`src/rtl/pcs_am_pkg.sv`:
```
// Shared definitions for 100GBASE-R alignment-marker insertion: block geometry,
// lane marker bytes and the scheduler state encoding.
package pcs_am_pkg;

   localparam int         LEN_CODED_BLOCK   = 66;
   localparam logic [1:0] AM_SYNC_HEADER    = 2'b10;
   localparam int         AM_PERIOD_DEFAULT = 16384;
   localparam int         NB_LANES          = 20;

   typedef struct packed {
      logic [7:0] m0;
      logic [7:0] m1;
      logic [7:0] m2;
   } am_marker_t;

   // Marker bytes M0..M2 per PCS lane; M4..M6 are their bitwise inverses.
   localparam am_marker_t AM_LANE_TABLE [NB_LANES] = '{
      '{8'hC1, 8'h68, 8'h21},
      '{8'h9D, 8'h71, 8'h8E},
      '{8'h59, 8'h4B, 8'hE8},
      '{8'h4D, 8'h95, 8'h7B},
      '{8'hF5, 8'h07, 8'h09},
      '{8'hDD, 8'h14, 8'hC2},
      '{8'h9A, 8'h4A, 8'h26},
      '{8'h7B, 8'h45, 8'h66},
      '{8'hA0, 8'h24, 8'h76},
      '{8'h68, 8'hC9, 8'hFB},
      '{8'hFD, 8'h6C, 8'h99},
      '{8'hB9, 8'h91, 8'h55},
      '{8'h5C, 8'hB9, 8'hB2},
      '{8'h1A, 8'hF8, 8'hBD},
      '{8'h83, 8'hC7, 8'hCA},
      '{8'h35, 8'h36, 8'hCD},
      '{8'hC4, 8'h31, 8'h4C},
      '{8'hAD, 8'hD6, 8'hB7},
      '{8'h5F, 8'h66, 8'h2A},
      '{8'hC0, 8'hF0, 8'hE5}
   };

   typedef enum logic [1:0] {
      IDLE = 2'd0,
      AM   = 2'd1,
      DATA = 2'd2
   } am_state_t;

   // Out-of-range lane numbers fall back to lane 0.
   function automatic am_marker_t lane_marker(input logic [4:0] lane);
      if (lane < 5'(NB_LANES)) return AM_LANE_TABLE[lane];
      return AM_LANE_TABLE[0];
   endfunction

endpackage

```
`src/rtl/am_block_builder.sv`:
```
// Combinational packer for one 66b alignment-marker block:
// {sync, M0, M1, M2, BIP3, ~M0, ~M1, ~M2, ~BIP3}, M0 in bits [63:56].
module am_block_builder
   import pcs_am_pkg::*;
#(
   parameter logic [7:0] AM_M0 = 8'hC1,
   parameter logic [7:0] AM_M1 = 8'h68,
   parameter logic [7:0] AM_M2 = 8'h21
) (
   input  logic [7:0]                 bip3,
   output logic [LEN_CODED_BLOCK-1:0] am_block
);

   logic [7:0] bip7;

   assign bip7     = ~bip3;
   assign am_block = {AM_SYNC_HEADER,
                      AM_M0, AM_M1, AM_M2, bip3,
                      ~AM_M0, ~AM_M1, ~AM_M2, bip7};

endmodule

```
`src/rtl/am_insert_scheduler.sv`:
```
// Per-lane AM insertion scheduler: reserves one slot every AM_PERIOD blocks,
// stalls upstream for that slot and emits the marker carrying the closed period's BIP.
module am_insert_scheduler #(
   parameter int         LEN_CODED_BLOCK = pcs_am_pkg::LEN_CODED_BLOCK,
   parameter int         AM_PERIOD       = pcs_am_pkg::AM_PERIOD_DEFAULT,
   parameter int         NB_COUNT        = 14,
   parameter logic [7:0] AM_M0           = 8'hC1,
   parameter logic [7:0] AM_M1           = 8'h68,
   parameter logic [7:0] AM_M2           = 8'h21
) (
   input  logic                       i_clock,
   input  logic                       i_reset,
   input  logic                       i_enable,
   input  logic [LEN_CODED_BLOCK-1:0] i_data,
   input  logic                       i_valid,
   output logic                       o_ready,
   input  logic [7:0]                 i_bip3,
   output logic                       o_bip_enable,
   output logic                       o_am_insert,
   output logic [LEN_CODED_BLOCK-1:0] o_data,
   output logic                       o_valid,
   output logic                       o_am_flag
);

   import pcs_am_pkg::*;

   localparam logic [NB_COUNT-1:0] LAST_DATA = NB_COUNT'(AM_PERIOD - 1);

   am_state_t                  state_q,  state_d;
   logic [NB_COUNT-1:0]        count_q,  count_d;
   logic [LEN_CODED_BLOCK-1:0] data_q,   data_d;
   logic                       valid_q,  valid_d;
   logic                       am_q,     am_d;
   logic [LEN_CODED_BLOCK-1:0] am_block;
   logic                       transfer;

   am_block_builder #(
      .AM_M0 (AM_M0),
      .AM_M1 (AM_M1),
      .AM_M2 (AM_M2)
   ) u_am_block_builder (
      .bip3     (i_bip3),
      .am_block (am_block)
   );

   // Upstream may only move in DATA; the AM slot and a disabled lane both stall it.
   assign o_ready  = i_enable && (state_q == DATA);
   assign transfer = i_valid && o_ready;

   // NOTE: every variable gets a default before the case so no path leaves it
   // unassigned; a missing default here would infer a latch.
   always_comb begin
      state_d = state_q;
      count_d = count_q;
      data_d  = data_q;
      valid_d = 1'b0;
      am_d    = 1'b0;
      if (i_enable) begin
         unique case (state_q)
            IDLE: state_d = AM;
            AM: begin
               // The marker occupies slot 1 of the new period.
               data_d  = am_block;
               valid_d = 1'b1;
               am_d    = 1'b1;
               count_d = NB_COUNT'(1);
               state_d = DATA;
            end
            DATA: begin
               if (transfer) begin
                  data_d  = i_data;
                  valid_d = 1'b1;
                  if (count_q == LAST_DATA) begin
                     count_d = '0;
                     state_d = AM;
                  end else begin
                     count_d = count_q + NB_COUNT'(1);
                  end
               end
            end
            default: state_d = IDLE;
         endcase
      end
   end

   // NOTE: sequential state uses non-blocking assignments so every register
   // samples the pre-edge values computed above, independent of statement order.
   always_ff @(posedge i_clock or posedge i_reset) begin
      if (i_reset) begin
         state_q <= IDLE;
         count_q <= '0;
         data_q  <= '0;
         valid_q <= 1'b0;
         am_q    <= 1'b0;
      end else begin
         state_q <= state_d;
         count_q <= count_d;
         data_q  <= data_d;
         valid_q <= valid_d;
         am_q    <= am_d;
      end
   end

   assign o_data       = data_q;
   assign o_valid      = valid_q;
   assign o_bip_enable = valid_q;
   assign o_am_flag    = am_q;
   assign o_am_insert  = am_q;

endmodule

```
`config.mk`:
```
export PLATFORM = ihp-sg13g2
export DESIGN_NAME = am_insert_scheduler
export DESIGN_NICKNAME = d
export VERILOG_FILES = /design/src/rtl/pcs_am_pkg.sv /design/src/rtl/am_block_builder.sv /design/src/rtl/am_insert_scheduler.sv
export SDC_FILE = /design/constraint.sdc
export NUM_CORES = 1
export LEC_CHECK = 0
export BUFFER_PORTS_ARGS = -buffer_cell sg13g2_buf_2
export CORE_ASPECT_RATIO = 1.1
export CORE_MARGIN = 18
export CORE_UTILIZATION = 30
export DETAILED_ROUTE_END_ITERATION = 10
export PLACE_DENSITY = 0.6
export SETUP_SLACK_MARGIN = 0.15
export SLEW_MARGIN = 20
export SYNTH_ARGS = -nofsm -noshare
export SYNTH_HDL_FRONTEND = slang
export SYNTH_SLANG_ARGS = --single-unit
```
`constraint.sdc`:
```
create_clock -name i_clock -period 1.95 [get_ports i_clock]
set_input_delay 0.195 -clock i_clock [delete_from_list [all_inputs] [get_ports i_clock]]
set_output_delay 0.195 -clock i_clock [all_outputs]
set_load 0.01 [all_outputs]
```
==> results by group <==
Timing
  – Period minus WS final: between 1 and 1.5 ns
  – Clk_skew: 0.00915 ns
  – Hold Vio Cnt, Final: 0
  – Setup ws final: 0.493 ns
  – Slew @ Worst Pin: 0.357 ns
  – Setup TNS: 0 ns
  – Max-fanout violation count: 1
  – Final worst-path cycle share: ~75%
  – Max Slew Vio Count: 0
  – RSZ-0062 raised after global routing: no
  – Final setup viols: 0
  – Max-slew headroom: a little under nine tenths
  – Max Fclk: 0.686 GHz

Place
  – Final GP Congestion: 0.565
  – Dpl ws: approximately 0.50 ns
  – Number of port buffers: 148
  – Post-DP HPWL: roughly 12 mm

CTS
  – Postcts setup bufs: 0
  – # hold bufs at CTS: 0
  – Worst-Skew Late Latency: 0.29 ns
  – H-tree Lvls: 4
  – CTS tree: done
  – CTS sink cnt: 84
  – Cts repair resizes: 0
  – Worst-path clk slew: 0.03 ns
  – Clk root buf: buf_8
  – Num CTS Buffers: 17
  – Max Root-Sink Buffers: 2

Global route
  – Vias in the first global route: 3397
  – GRT Util Overall: 6.02%
  – Gr ovfl total: 0
  – Initial antenna violation count: 0
  – First-pass GRT wire length: 23.4 mm
  – Largest net degree at the start of global routing: 17

Setup path
  – FF-to-FF path depth: 8
  – Worst R2R Setup Slack: 0.49 ns
  – RR Endpoint: o_data[51]
  – Maximum fanout along the worst path: 8
  – CP Launch Type: flip-flop
  – CP endpoint kind: flip-flop
  – Arr. time, crit path: 1.62 ns
  – R2R Path Start: state_q[0]
  – Required @ worst endpoint: 2.11 ns
  – Setup CP Type: reg -> reg

Drt
  – Antenna violation net count after detailed routing: 0
  – Avg WL per Cell: between 20 and 30 um
  – Drt pass-1 iters: 4
  – Via/cell ratio: ~5.6
  – DR iter-0 viols: 156
  – WL final: 15.5 mm
  – Vias: 3242
  – # DRC: 0

Status
  – Failing checks: fanout limit
  – Outcome: finished with violations

Pwr
  – Register share of total power: roughly 50%
  – Sw Ratio: 24.0%
  – Combinational share of power: between 20% and 30%
  – Power Density: just under 800 mW/mm2
  – Int Power: around 5400 uW
  – P_sw: 1690 uW
  – VDD IR-drop max: 9.93 mV
  – Clock power frac: around a quarter
  – Leak: slightly below 0.9 uW

Logic synthesis
  – Post-Syn Area: 0.00676 mm2
  – YS warnings: 1
  – Post-Syn Instances: 378
  – Sequential share of the synthesized area: 60.9%
  – Post-synth net total: 456
  – Number of synthesized register bits: 84
  – Top FF cell, synth: dfrbpq_1
  – Syn Area/Cell: between 15 and 20 um2
  – Post-synthesis cell type count: 26

Floorplanning
  – Initial Util: 30.6%
  – Die width: 179 um
  – DIE AREA: around 0.035 mm2
  – N_taps: 0
  – Num rows: 41
  – Core Footprint: 0.0221 mm2
  – Die Y: around 190 um
  – I/O pins: 149

Worst hold path
  – HP Class: in -> reg
  – Worst Hold Depth: 2
  – Hold Crit Start: i_bip3[5]
  – Hold EP: o_data[5]

Job
  – Max_cap viols: 0

Finish
  – Fillers: 1393
  – Antenna Cells: 0
  – Area Overhead vs Synth: 34.6%
  – Ratio of cells with drive above 1 in the final layout: 29.4%
  – Post-layout nets: 649
## power groups by stage
stage | logic (uW) | clock network, uW | registers, uW
2_1_floorplan | 789 | 0 | 3670
3_3_place_gp | 1640 | 0 | 3620
3_5_place_dp | 1690 | 0 | 3610
4_1_cts | 1680 | 1830 | 3600
5_1_grt | 1840 | 1910 | 3660
6_report | 1660 | 1800 | 3600
## flip-flops by register name, summed over array words and instances, names as in the netlist
register and cells:
o_bip_enable 1, count_q 14, o_am_flag 1, state_q 2
o_data 66
## per-layer routing
metal	share of wire, %	wire [um]	global-route usage (%)	up-vias
Metal5	0	0	0	-
Metal4	0.63	97	0	0
Metal3	44	6780	9.48	32
Metal2	56	8580	15.2	1472
Metal1	-	-	-	1738
## cell usage in the layout (no fill, tap or decap), types with 8 or more instances in the layout
cell type and n:
buf_2 151, dfrbpq_1 84, nand2_1 57, buf_1 49
inv_1 47, o21ai_1 47, a21oi_1 33, nor3_1 26
mux2_1 19, buf_16 16, a22oi_1 9, nor2_1 8
## critical path, cell delays in order, from the launching register on
cell and delay [ns]:
dfrbpq_1 0.18, buf_1 0.13, nand3b_1 0.22, nor2_2 0.24, buf_2 0.17, buf_1 0.11, buf_1 0.15, nor3_1 0.06
a21oi_1 0.06
## cell usage after synthesis, types with 8 or more instances
cell       n  area [um2]
inv_1     36         196
nor2_1     8        58.1
dfrbpq_1  84        4120
nor3_1    26         236
o21ai_1   47         426
mux2_1    19         345
nand2_1   57         414
a22oi_1    9        97.6
a21oi_1   33         299
buf_2      9        81.6
buf_1     17         123
## stage by stage
step           std cells  instance area, um2  hold slack [ns]  util, %  power [uW]
6_report             581                9100           0.0512     41.2        7060
5_1_grt              581                9100           0.0157     41.2        7410
4_1_cts              581                9100           0.0222     41.2        7120
3_5_place_dp         552                8280            0.285     37.5        5300
3_3_place_gp         552                8280            0.283     37.5        5260
2_1_floorplan        378                6760            0.278        -        4460
## kinds of logic after synthesis
group | count (synthesis) | synth area share [%]
AND/OR/NAND/NOR | 120 | 15.2
AO/OA/AOI/OAI | 90 | 12.4
flip-flops | 84 | 60.9
buffers and inverters | 63 | 6.04
multiplexers | 19 | 5.10
XOR/XNOR | 2 | 0.429
## cell type report
cell class                      count  area [um2]  share of cell area, %
Sequential cell                    84        4120                   45.2
Inverter                           37         205                   2.25
Timing Repair Buffer              200        1730                   19.0
Clock inverter                     12        65.3                  0.718
Clock buffer                       17         749                   8.24
Multi-Input combinational cell    231        2240                   24.6
## how the worst max path moves through the flow
stage / startpoint / endpoint / slack (ns)
after CTS: state_q[0] / o_data[45] / 0.47
after global routing: state_q[0] / o_data[1] / 0.30
after floorplan: i_reset / count_q[0] / 0.82
after detailed placement: state_q[0] / o_data[1] / 0.50
after global placement: state_q[0] / o_data[51] / 0.58
final: state_q[0] / o_data[51] / 0.49
Note: power is estimated with default switching activity, not from simulation.
